==> src/rtl/mips_pkg.sv <==
// rtl/mips_pkg.sv - shared widths and constants for the MIPS pipeline
package mips_pkg;
    localparam int INSTR_W = 32;
    localparam int ADDR_W  = 32;
    localparam logic [INSTR_W-1:0] NOP_INSTR        = 32'h0000_0000;
    localparam logic [ADDR_W-1:0]  DEFAULT_RESET_PC = 32'h0000_0000;
endpackage

==> src/rtl/if_id_reg.sv <==
// rtl/if_id_reg.sv - IF/ID pipeline register with flush-over-stall priority
module if_id_reg
    import mips_pkg::*;
(
    input  logic               clk,
    input  logic               rst_n,
    input  logic               flush,
    input  logic               stall,
    input  logic [INSTR_W-1:0] instr_d,
    input  logic [ADDR_W-1:0]  pc_plus4_d,
    input  logic               valid_d,
    output logic [INSTR_W-1:0] instr_q,
    output logic [ADDR_W-1:0]  pc_plus4_q,
    output logic               valid_q
);

    always_ff @(posedge clk or negedge rst_n) begin
        if (!rst_n) begin
            instr_q    <= NOP_INSTR;
            pc_plus4_q <= '0;
            valid_q    <= 1'b0;
        end else if (flush) begin
            // a squashed slot still tracks pc_plus4 so the link/base stays coherent
            instr_q    <= NOP_INSTR;
            pc_plus4_q <= pc_plus4_d;
            valid_q    <= 1'b0;
        end else if (!stall) begin
            instr_q    <= instr_d;
            pc_plus4_q <= pc_plus4_d;
            valid_q    <= valid_d;
        end
    end

endmodule

==> src/rtl/instruction_fetch_stage.sv <==
// rtl/instruction_fetch_stage.sv - PC register, next-PC selection and fetch fault detection
module instruction_fetch_stage
    import mips_pkg::*;
#(
    parameter logic [ADDR_W-1:0] RESET_PC   = DEFAULT_RESET_PC,
    parameter int                IMEM_DEPTH = 100
) (
    input  logic               clk,
    input  logic               rst_n,
    input  logic               stall_i,
    input  logic               flush_i,
    input  logic               branch_taken_i,
    input  logic [ADDR_W-1:0]  branch_target_i,
    input  logic               jump_i,
    input  logic [ADDR_W-1:0]  jump_target_i,
    input  logic [INSTR_W-1:0] imem_instr_i,
    output logic [ADDR_W-1:0]  imem_pc_o,
    output logic [INSTR_W-1:0] if_id_instr_o,
    output logic [ADDR_W-1:0]  if_id_pc_plus4_o,
    output logic               if_id_valid_o,
    output logic               fetch_fault_o
);

    logic [ADDR_W-1:0]  pc_q;
    logic [ADDR_W-1:0]  pc_d;
    logic [ADDR_W-1:0]  pc_plus4;
    logic [ADDR_W-1:0]  word_idx;
    logic               fault_now;
    logic               fault_q;
    logic [INSTR_W-1:0] fetched_instr;

    assign imem_pc_o = pc_q;
    assign pc_plus4  = pc_q + 32'd4;
    assign word_idx  = {2'b00, pc_q[ADDR_W-1:2]};
    assign fault_now = (pc_q[1:0] != 2'b00) || (word_idx >= 32'(IMEM_DEPTH));
    assign fetched_instr = fault_now ? NOP_INSTR : imem_instr_i;

    // branch is from the older instruction, so it beats jump; any redirect beats stall
    always_comb begin
        pc_d = pc_plus4;
        if (branch_taken_i)
            pc_d = branch_target_i;
        else if (jump_i)
            pc_d = jump_target_i;
        else if (stall_i)
            pc_d = pc_q;
    end

    always_ff @(posedge clk or negedge rst_n) begin
        if (!rst_n)
            pc_q <= RESET_PC;
        else
            pc_q <= pc_d;
    end

    always_ff @(posedge clk or negedge rst_n) begin
        if (!rst_n)
            fault_q <= 1'b0;
        else if (fault_now && !stall_i && !flush_i)
            fault_q <= 1'b1;
    end

    assign fetch_fault_o = fault_q;

    if_id_reg u_if_id_reg (
        .clk        (clk),
        .rst_n      (rst_n),
        .flush      (flush_i),
        .stall      (stall_i),
        .instr_d    (fetched_instr),
        .pc_plus4_d (pc_plus4),
        .valid_d    (~fault_now),
        .instr_q    (if_id_instr_o),
        .pc_plus4_q (if_id_pc_plus4_o),
        .valid_q    (if_id_valid_o)
    );

endmodule

==> config.mk <==
export PLATFORM = asap7
export DESIGN_NAME = instruction_fetch_stage
export DESIGN_NICKNAME = d
export VERILOG_FILES = /design/src/rtl/mips_pkg.sv /design/src/rtl/if_id_reg.sv /design/src/rtl/instruction_fetch_stage.sv
export SDC_FILE = /design/constraint.sdc
export NUM_CORES = 1
export LEC_CHECK = 0
export CORE_MARGIN = 1
export CORE_UTILIZATION = 35
export CORNER = BC
export CTS_CLUSTER_SIZE = 28
export DETAILED_ROUTE_END_ITERATION = 16
export DONT_BUFFER_PORTS = 1
export GPL_TIMING_DRIVEN = 1
export SYNTH_ARGS = -nofsm -noshare
export SYNTH_HDL_FRONTEND = slang
export SYNTH_SLANG_ARGS = --single-unit
==> constraint.sdc <==
# times in ps, capacitances in fF
create_clock -name clk -period 230 [get_ports clk]
set_input_delay 11.5 -clock clk [delete_from_list [all_inputs] [get_ports clk]]
set_output_delay 11.5 -clock clk [all_outputs]
set_load 1 [all_outputs]
**Word level (Yosys, flattened, before mapping)**

Index checks and enable logic that the tools add are counted.

- $add $sub $neg: 1
- Order comparisons: 1
- Equality and inequality tests: 2
- Muxes and demuxes: 9
- Bitwise operators: 1
- Reduce and logical (&&, ||, !) cells: 6

Operator list:

| cell | number |
|---|---|
| 2-to-1 mux 32 bit | 7 |
| adder 32 x 3 -> 32 bit (second input constant) | 1 |
| >= comparator 30 x 7 -> 1 bit (second input constant) | 1 |
| != test 3 x 1 -> 1 bit (second input constant) | 1 |
| logical AND 1 bit | 2 |
| zero test 1 bit | 2 |
| 2-to-1 mux 1 bit | 2 |
| != test 2 x 1 -> 1 bit (second input constant) | 1 |
| nonzero test 2 bit | 1 |
| logical OR 1 bit | 1 |
| inverter 1 bit | 1 |

- Bits in registers: 98
- Logic and storage cells: 25

**Longest topological paths before layout**

Gate-level depths: netlist of the first run.

- Depth in word-level cells: 5
- Depth in mapped cells: 7
- Gate-level depth less buffers: 5

**Hierarchy**

A second synthesis of the first run with hierarchy kept.

- Cell total of the unflattened synthesis: 683
- Area total of the unflattened synthesis: 89.244 um^2

Modules (own cells, without submodules):

| module | times used | cells each | area an instance (um^2) | seq. area each (um^2) |
|---|---|---|---|---|
| if_id_reg | 1 | 317 | 44.848 | 24.640 |
| instruction_fetch_stage | 1 | 366 | 44.396 | 12.510 |

**Least setup slack after synthesis of the first run**

No wires, ideal clock.

- Path kind: register -> register
- Start: reg pc_q[9] (netlist: imem_pc_o[9])
- End: reg pc_q[16] (netlist: imem_pc_o[16])
- Setup time: 15.1 ps
- Arrival: 209.1 ps
- Data required time: 214.9 ps
- Path slack: 5.8 ps
- Cell stages (with the launch flop): 8
- Buffers on the path: 2
- Clock period less this slack: 224.2 ps
- Path through: DFFASRHQNx1 OR5x1 OR3x1 BUFx6f BUFx3 OA21x2 OR3x1 AOI21x1

- Longest elaborated chain between the ends: 4

RTL lines:

| item | RTL line | RTL |
|---|---|---|
| start, declared | instruction_fetch_stage.sv:24 | `logic [ADDR_W-1:0] pc_q;` |
| start signal, assigned | instruction_fetch_stage.sv:53 | `pc_q <= pc_d;` |
| adder 32 x 3 -> 32 bit | instruction_fetch_stage.sv:33 | `assign pc_plus4 = pc_q + 32'd4;` |
| 2-to-1 mux 32 bit | instruction_fetch_stage.sv:45 | `else if (stall_i)` |
| 2-to-1 mux 32 bit | instruction_fetch_stage.sv:43 | `else if (jump_i)` |
| 2-to-1 mux 32 bit | instruction_fetch_stage.sv:41 | `if (branch_taken_i)` |

Every way passes these cells. The select of a mux whose other input is x is not followed.
A chain may end at the register's enable or synchronous reset.

**Final worst setup path of the first run**

- Start: reg pc_q[6] (netlist: imem_pc_o[6])
- End: reg pc_q[30] (netlist: imem_pc_o[30])

Same word-level chain as after synthesis.

==> results of run 1 <==
-- worst max-delay path: stages (launching register included) --
cell and delay, ps:
DFFASRHQNx1 46, OR5x1 41, BUFx4f 23, OR2x2 25, OR4x1 37, OAI21x1 13
BUFx2 15, AO32x1 17
-- metal layers --
metal,vias to the layer above,share of wire
M1,2723,-
M2,4155,0.32
M3,822,0.47
M4,117,0.17
M5,0,0.048
M6,0,0
M7,-,0
-- sequential cells by signal, summed over array words and instances, names as in the netlist --
| register | count |
|---|---|
| imem_pc_o | 32 |
| u_if_id_reg.instr_q | 32 |
| u_if_id_reg.pc_plus4_q | 32 |
| fetch_fault_o | 1 |
| u_if_id_reg.valid_q | 1 |
-- cells by family (layout without fill, tap and decap cells) --
kind of cell / Yosys count / count (layout) / synth area share
flops: 98 / 98 / 0.460
xor+xnor: 13 / 13 / 0.0260
compound gates: 186 / 186 / 0.261
simple gates: 136 / 136 / 0.155
other cells: 1 / 98 / 0.000541
buf+inv: 152 / 449 / 0.0985
-- synthesized netlist by cell type, types with 3 or more instances --
master | n | area [sq um]
INVx1 | 110 | 4.81
DFFASRHQNx1 | 98 | 37.1
AO21x1 | 48 | 4.20
AO32x1 | 44 | 5.13
BUFx2 | 40 | 2.92
OR3x1 | 31 | 2.71
AND3x1 | 26 | 2.27
OA21x2 | 24 | 2.45
AND2x2 | 18 | 1.57
OR2x2 | 17 | 1.49
AOI21x1 | 14 | 1.63
OA211x2 | 14 | 1.63
OAI21x1 | 14 | 1.63
NAND2x1 | 12 | 1.05
XNOR2x2 | 10 | 1.60
AND4x1 | 8 | 0.816
NOR2x1 | 8 | 0.700
OR4x1 | 7 | 0.714
OAI22x1 | 6 | 0.875
AO221x1 | 5 | 0.729
OA22x2 | 5 | 0.729
OR5x1 | 5 | 0.583
AO22x1 | 3 | 0.394
NOR3x1 | 3 | 0.481
-- final cells by class --
cell class,instances,share of cell area
flip-flops and latches,98,0.334
multi-input cells,335,0.321
repair buffers,323,0.219
inverters,110,0.0432
tie cells,98,0.0385
well taps,110,0.0288
clock buffers,11,0.0124
clock inverters,5,0.00367
-- through the flow --
step / power [mW] / util
6_report: 1.46 / 0.496
2_1_floorplan: 0.871 / -
4_1_cts: 1.41 / 0.456
5_1_grt: 1.51 / 0.496
3_5_place_dp: 0.919 / 0.394
3_3_place_gp: 0.917 / 0.394
-- repair_timing --
item                                    in CTS  in global routing
endpoints found under the hold margin      188                 57
setup buffers                                0                  0
hold buffers                               163                122
endpoints found under the setup margin       0                 23
-- final timing paths --
| check | from | to |
|---|---|---|
| worst max-delay path | imem_pc_o[6] | imem_pc_o[30] |
| worst min-delay path | jump_target_i[0] | imem_pc_o[0] |
| worst max register to register | imem_pc_o[6] | imem_pc_o[30] |
| worst min register to register | u_if_id_reg.pc_plus4_q[16] | u_if_id_reg.pc_plus4_q[16] |
| max in group asynchronous | rst_n | u_if_id_reg.instr_q[9] |
| min in group asynchronous | rst_n | u_if_id_reg.pc_plus4_q[19] |
-- power groups by stage --
| stage | Clock (mW) | Sequential (mW) | Combinational (mW) |
|---|---|---|---|
| floorplan | 0 | 0.589 | 0.282 |
| global placement | 0 | 0.584 | 0.333 |
| detailed placement | 0 | 0.584 | 0.335 |
| CTS | 0.402 | 0.569 | 0.439 |
| global route | 0.423 | 0.573 | 0.514 |
| finish | 0.396 | 0.570 | 0.491 |
==> flow_summary_export.csv, run 1 <==
group,metric,value,unit
clocking,htree_levels,3,
timing,fin_skew,3.62,ps
grt,grtUsagem2,0.210,
drt,ant_nets,0,
timing,finalSetupTns,-0.268,ps
timing,tightestPinTransition,187,ps
clocking,cts_tree,"built",
timing,layout_worst_path_cycle_share,1.00,
logic_synthesis,async_reset_ff_frac,1.00,
power_and_ir_drop,vdd_drop_max,3.71,mV
logic_synthesis,yosysUniqueCellTypes,37,
grt,gr-total-overflow,0,
timing,max_slew_margin,0.415,
timing,worst_hold_slack,1.21,ps
power_and_ir_drop,seqPwrFrac,0.391,
timing,drv_slew,0,
timing,timing_hold_violations_final,0,
grt,use_m3,0.191,
floorplan,dieArea,296,sq um
placement,gp_congestion,0.567,
grt,grt_start_max_net_pins,99,
grt,m4_usage,0.0559,
cells_and_area,layoutNonFillerInstCount,1090,
cells_and_area,syn_to_final_growth,37.7,%
drt,vias,7817,
timing,rsz0062_at_grt,"true",
drt,wl_per_cell,2.46,um
clocking,cts_buffer_depth,2,
power_and_ir_drop,p_int,0.949,mW
drt,finalWirelength,2680,um
clocking,cts_root_buf,"BUFx4",
power_and_ir_drop,combPwrFrac,0.337,
grt,busiest_layer,"M2",
setup_path,cp_max_fo,11,
logic_synthesis,ys_seq_area_frac,0.460,
power_and_ir_drop,p_sw_frac,0.349,
floorplan,die_h,17.2,um
floorplan,core,225,sq um
clocking,path_clk_slew,23,ps
setup_path,r2r_cells,7,
cells_and_area,design_area,111,sq um
power_and_ir_drop,p_leak,53.5,nW
drt,avgViaCountPerCell,7.17,
power_and_ir_drop,p_clk_frac,0.272,
cells_and_area,antenna_cells,0,
drt,m4_length,446,um
timing,finalWorstSetupSlack,-0.268,ps
worst_hold_path,hold_depth,4,
placement,numPortBuffers,0,
clocking,clock_latency,50,ps
logic_synthesis,synth_flop_cell,"DFFASRHQNx1",
floorplan,die_w,17.2,um
drt,drt_first_pass_iters,4,
grt,grt_pass1_vias,6480,
cells_and_area,mostFrequentLayoutCells,"BUFx2 (283), INVx1 (110), DFFASRHQNx1 (98), TIEHIx1 (98), AO21x1 (48)",
setup_path,cp_data_arrival_time,267,ps
cells_and_area,finalNetCount,1077,
cells_and_area,multi_input_area,35.7,sq um
clocking,cts_num_sinks,98,
run_status,status,"complete, but fails checks",
drt,drtIter0Drc,197,
job,drv_cap,0,
power_and_ir_drop,switching_power,0.508,mW
worst_hold_path,hold_path.class,"primary input to register",
drt,route.m3.wl,1260,um
floorplan,initial_core_util,0.360,
grt,grt_pass1_wl,3730,um
power_and_ir_drop,power.density,13100,nW/um^2
placement,place_inst,789,
grt,grt_usage,0.0999,
drt,m2Wirelength,847,um
cells_and_area,drive_above_1_share,0.445,
placement,dpl_worst_slack,9.18,ps
logic_synthesis,synth_area,80.8,sq um
clocking,cts_buffers,9,
setup_path,start_kind,"register",
floorplan,rows,55,
floorplan,num_io_pins,200,
run_status,failed_checks,"setup timing",
placement,post-dp-hpwl,1750,um
setup_path,required,267,ps
placement,placed_area,88.5,sq um
timing,setup_violations,1,
logic_synthesis,synth_seq_cells,98,
logic_synthesis,ys_warn_count,1,
logic_synthesis,syn_avg_cell_area,0.138,sq um
timing,fin_crit,230,ps
drt,drcViolationCount,0,
setup_path,reg2reg_setup_slack,-0.3,ps
timing,timing.fmax,4.34,GHz
cells_and_area,fillers,1059,
cells_and_area,mostFrequentLayoutCell,"BUFx2",
setup_path,end_kind,"register",
setup_path,crit_type,"register to register",
logic_synthesis,synthCells,586,
cells_and_area,seqCellArea,37.1,sq um
(Power assumes the default switching activity.)
==> run 2: changes to the inputs <==
CORE_UTILIZATION = 40   (was 35)
==> run 2 against run 1 <==
  * The run still ends with setup timing unresolved
  * Combinational power increased by 0.8%
  * Via count barely moved
  * Fmax shrank 1.8%
  * Clock-buffer cell count up 1
  * Cell count grew 0.28%
  * Largest cell class unchanged
==> flow_summary_export.csv, run 2 (same netlist as run 1, synthesis figures left out) <==
group,metric,value,unit
power_and_ir_drop,power.density,13200,nW/um^2
floorplan,initial_core_util,0.407,
clocking,cts_num_sinks,98,
cells_and_area,finalNetCount,1086,
cells_and_area,fillers,945,
setup_path,required,266,ps
drt,drt_first_pass_iters,4,
timing,layout_worst_path_cycle_share,1.02,
worst_hold_path,hold_path.class,"primary input to register",
setup_path,crit_type,"primary input to register",
setup_path,cp_max_fo,68,
placement,dpl_worst_slack,12.5,ps
timing,tightestPinTransition,205,ps
timing,fin_crit,234,ps
clocking,htree_levels,3,
drt,drtIter0Drc,174,
grt,gr-total-overflow,0,
cells_and_area,multi_input_area,35.8,sq um
timing,fin_skew,4.50,ps
placement,numPortBuffers,0,
cells_and_area,drive_above_1_share,0.450,
cells_and_area,seqCellArea,37.1,sq um
placement,post-dp-hpwl,1660,um
drt,avgViaCountPerCell,7.16,
setup_path,end_kind,"register",
floorplan,core,199,sq um
setup_path,start_kind,"primary input",
cells_and_area,final_core_util,0.564,
drt,vias,7824,
grt,grt_usage,0.109,
drt,finalWirelength,2620,um
placement,gp_congestion,0.575,
floorplan,rows,52,
grt,grt_start_max_net_pins,99,
grt,grt_pass1_vias,6466,
power_and_ir_drop,vdd_drop_max,4.14,mV
setup_path,cp_data_arrival_time,270,ps
cells_and_area,mostFrequentLayoutCells,"BUFx2 (292), INVx1 (110), DFFASRHQNx1 (98), TIEHIx1 (98), AO21x1 (48)",
timing,timing.fmax,4.26,GHz
clocking,cts_root_buf,"BUFx4",
clocking,path_clk_slew,21,ps
timing,rsz0062_at_grt,"true",
timing,timing_hold_violations_final,0,
cells_and_area,syn_to_final_growth,38.6,%
floorplan,die_h,16.2,um
power_and_ir_drop,p_leak,54.3,nW
drt,ant_nets,0,
clocking,cts_buffer_depth,2,
cells_and_area,mostFrequentLayoutCell,"BUFx2",
clocking,cts_tree,"built",
run_status,status,"complete, but fails checks",
floorplan,die_w,16.2,um
cells_and_area,antenna_cells,0,
timing,setup_violations,1,
drt,drcViolationCount,0,
floorplan,dieArea,263,sq um
job,drv_cap,0,
timing,max_slew_margin,0.359,
clocking,cts_setup_buffers,0,
timing,drv_slew,0,
floorplan,num_io_pins,200,
clocking,cts_buffers,9,
grt,grt_pass1_wl,3590,um
clocking,clock_latency,50,ps
timing,finalWorstSetupSlack,-4.47,ps
run_status,failed_checks,"setup timing",
drt,wl_per_cell,2.40,um
timing,worst_hold_slack,1.34,ps
## run 2: cell count changes in the layout (fill, tap and decap cells not counted), sizes merged
cell	before	now
BUF	334	344
INV	115	114
## run 2: final timing paths
path | from | end | slack (ps) | cells past startpoint
worst min register to register | u_if_id_reg.pc_plus4_q[16] | u_if_id_reg.pc_plus4_q[16] | 39 | 1
max in group asynchronous | rst_n | imem_pc_o[4] | 152 | 5
worst max register to register | imem_pc_o[6] | imem_pc_o[30] | 2 | 7
worst max-delay path | stall_i | imem_pc_o[8] | -4 | 8
min in group asynchronous | rst_n | u_if_id_reg.instr_q[9] | 13 | 5
worst min-delay path | jump_i | imem_pc_o[20] | 1 | 3
## run 2: metrics by stage
stage	setup TNS (ps)	std cells	cell area (sq um)	power (mW)
3_5_place_dp	0	783	88.4	0.919
2_1_floorplan	0	683	85.1	0.871
3_3_place_gp	0	783	88.4	0.917
6_report	-4.47	1093	112	1.47
5_1_grt	-6.95	1093	112	1.52
4_1_cts	0	961	102	1.42
## run 2: where the power goes
group / leakage, nW / internal, mW / switching [mW] / total (mW)
Sequential: 11.0 / 0.535 / 0.0351 / 0.570
Clock: 1.55 / 0.184 / 0.226 / 0.410
Combinational: 41.7 / 0.252 / 0.242 / 0.495
Total: 54.3 / 0.971 / 0.503 / 1.47
## run 2: routing by layer
| layer | global-route usage | vias to the layer above | wire [um] |
|---|---|---|---|
| M1 | - | 2741 | - |
| M2 | 0.232 | 4171 | 807 |
| M3 | 0.220 | 786 | 1280 |
| M4 | 0.0429 | 126 | 398 |
| M5 | 0.0408 | 0 | 132 |
| M6 | 0 | 0 | 0 |
| M7 | 0 | - | 0 |
## run 2: area by class of cell
class	instances	area share
clock buffers	12	0.0139
clock inverters	4	0.00312
inverters	110	0.0429
multi-input cells	335	0.319
flip-flops and latches	98	0.332
well taps	104	0.0271
tie cells	98	0.0383
repair buffers	332	0.224
## run 2: repair_timing
item	in CTS	in global routing
endpoints found under the setup margin	0	4
hold buffers	162	132
endpoints found under the hold margin	189	59
## run 2: critical path, cell delays in order
cell,delay (ps)
BUFx2,66
NAND2x2,51
BUFx3,34
OA21x2,22
BUFx2,13
AO32x1,16
BUFx2,14
BUFx2,12
==> run 3: changes to the inputs <==
RECOVER_POWER = 100   (was not set)
==> run 3 against run 2 <==
  * The run ends with capacitance limit, slew limit, setup timing unresolved
  * Highest routed layer unchanged
  * Clock-buffer cell count stayed put
  * Largest cell class unchanged
  * Non-clock buffer count stayed put
  * Largest power group unchanged
  * Fmax barely moved
==> flow_summary_export.csv, run 3 (same netlist as run 1, synthesis figures left out) <==
group,metric,value,unit
cells_and_area,finalNetCount,1086,
placement,numPortBuffers,0,
timing,rsz0062_at_grt,"true",
drt,drtIter0Drc,174,
drt,m2Wirelength,806,um
placement,post-dp-hpwl,1660,um
grt,gr-total-overflow,0,
cells_and_area,mostFrequentLayoutCells,"BUFx2 (294), INVx1 (110), DFFASRHQNx1 (98), TIEHIx1 (98), AO21x1 (48)",
setup_path,crit_path_frequent_cell,"BUFx2",
setup_path,critPathTopFamily,"buffers and inverters",
floorplan,die_w,16.2,um
clocking,cts_root_buf,"BUFx4",
timing,fin_crit,234,ps
power_and_ir_drop,vdd_drop_max,4.14,mV
floorplan,die_h,16.2,um
drt,m4_length,399,um
timing,timing_hold_violations_final,0,
setup_path,critPathSlowestCell,"BUFx2",
floorplan,initial_core_util,0.407,
grt,grt_pass1_vias,6466,
setup_path,cp_data_arrival_time,270,ps
clocking,cts_buffer_depth,2,
setup_path,cp-startpoint,"stall_i",
setup_path,worstPathCellList,"BUFx2 -> NAND2x2 -> BUFx3 -> OA21x2 -> BUFx2 -> AO32x1 -> BUFx2 -> BUFx2",
setup_path,slowest_delay,66,ps
grt,grt_usage,0.109,
timing,setup_violations,1,
run_status,failed_checks,"capacitance limit, slew limit, setup timing",
timing,drv_slew,99,
drt,avgViaCountPerCell,7.15,
power_and_ir_drop,p_clk_frac,0.278,
run_status,status,"complete, but fails checks",
floorplan,dieArea,263,sq um
floorplan,num_io_pins,200,
timing,layout_worst_path_cycle_share,1.02,
cells_and_area,mostFrequentLayoutCell,"BUFx2",
floorplan,core,199,sq um
timing,tightestPinTransition,375,ps
power_and_ir_drop,p_int,0.972,mW
job,drv_cap,1,
clocking,cts_num_sinks,98,
cells_and_area,seqCellArea,37.1,sq um
cells_and_area,syn_to_final_growth,38.4,%
drt,wl_per_cell,2.40,um
setup_path,cp.buffers_inverters,5,
power_and_ir_drop,seqPwrFrac,0.388,
placement,gp_congestion,0.575,
timing,finalWorstSetupSlack,-4.46,ps
power_and_ir_drop,power,1.47,mW
worst_hold_path,min_from,"jump_i",
cells_and_area,multi_input_area,35.8,sq um
drt,drcViolationCount,0,
worst_hold_path,hold_path.class,"primary input to register",
setup_path,end_kind,"register",
drt,drt_first_pass_iters,4,
power_and_ir_drop,combPwrFrac,0.335,
drt,ant_nets,0,
drt,finalWirelength,2620,um
clocking,path_clk_slew,21,ps
cells_and_area,fillers,948,
timing,max_slew_margin,-0.173,
timing,fin_skew,4.50,ps
grt,grt_pass1_wl,3590,um
setup_path,start_kind,"primary input",
placement,placed_area,88.4,sq um
drt,vias,7811,
clocking,htree_levels,3,
grt,grt_start_max_net_pins,99,
clocking,clock_latency,50,ps
timing,timing.fmax,4.27,GHz
power_and_ir_drop,p_leak,54.1,nW
clocking,cts_setup_buffers,0,
cells_and_area,antenna_cells,0,
floorplan,rows,52,
setup_path,crit_type,"primary input to register",
power_and_ir_drop,switching_power,0.503,mW
setup_path,required,266,ps
drt,route.m3.wl,1280,um
power_and_ir_drop,power.density,13200,nW/um^2
setup_path,cp_max_fo,68,
clocking,cts_tree,"built",
setup_path,r2r_start,"imem_pc_o[6]",
cells_and_area,design_area,112,sq um
clocking,cts_buffers,9,
power_and_ir_drop,p_sw_frac,0.341,
cells_and_area,drive_above_1_share,0.450,
run 3: changes by cell type in the layout (fill, tap and decap cells not counted):
cell,delta
BUFx8,-1
BUFx3,-1
BUFx2,+2
run 3: path summary, 6_finish.rpt:
path	to	slack (ps)	cells past startpoint
min reg2reg	u_if_id_reg.pc_plus4_q[16]	39	1
min	imem_pc_o[20]	1	3
max reg2reg	imem_pc_o[30]	2	7
max	imem_pc_o[8]	-4	8
max in group asynchronous	imem_pc_o[4]	79	5
min in group asynchronous	u_if_id_reg.instr_q[9]	62	5
run 3: what timing repair did:
action                                  4_1_cts  5_1_grt
hold buffers                                162      132
hold endpoints to repair                    189       59
endpoints found under the setup margin        0        4
run 3: cell type report:
type,instances,area share
tie,98,0.0383
clock inverter,4,0.00313
multi-input combinational,335,0.320
inverter,110,0.0430
timing repair buffer,332,0.223
clock buffer,12,0.0139
sequential,98,0.332
tap,104,0.0271
run 3: worst reg2reg max path: cells and delay by family, from the launching register on:
family          cells  stage delay [ps]
compound gates      2               30
buf+inv             2               36
flops               1               46
simple gates        3              104
run 3: routing by layer:
layer | global-route usage | vias up | part of all wire
M1 | - | 2741 | -
M2 | 0.232 | 4149 | 0.31
M3 | 0.220 | 795 | 0.49
M4 | 0.0429 | 126 | 0.15
M5 | 0.0408 | 0 | 0.050
M6 | 0 | 0 | 0
M7 | 0 | - | 0
run 3: stage by stage:
stage	std cells	setup TNS, ps	hold slack [ps]	setup WS, ps	utilization
CTS	961	0	-29.8	2.72	0.515
floorplan	683	0	-5.40	5.78	-
finish	1093	-4.46	1.34	-4.46	0.563
global placement	783	0	2.51	14.8	0.445
detailed placement	783	0	2.45	12.5	0.445
global route	1093	-6.95	0.281	-2.41	0.563
run 3: power by group through the flow:
stage	sequential, mW	combinational (mW)	clock [mW]
6_report	0.572	0.493	0.410
3_5_place_dp	0.584	0.335	0
4_1_cts	0.569	0.434	0.419
3_3_place_gp	0.583	0.334	0
5_1_grt	0.574	0.514	0.434
2_1_floorplan	0.589	0.282	0
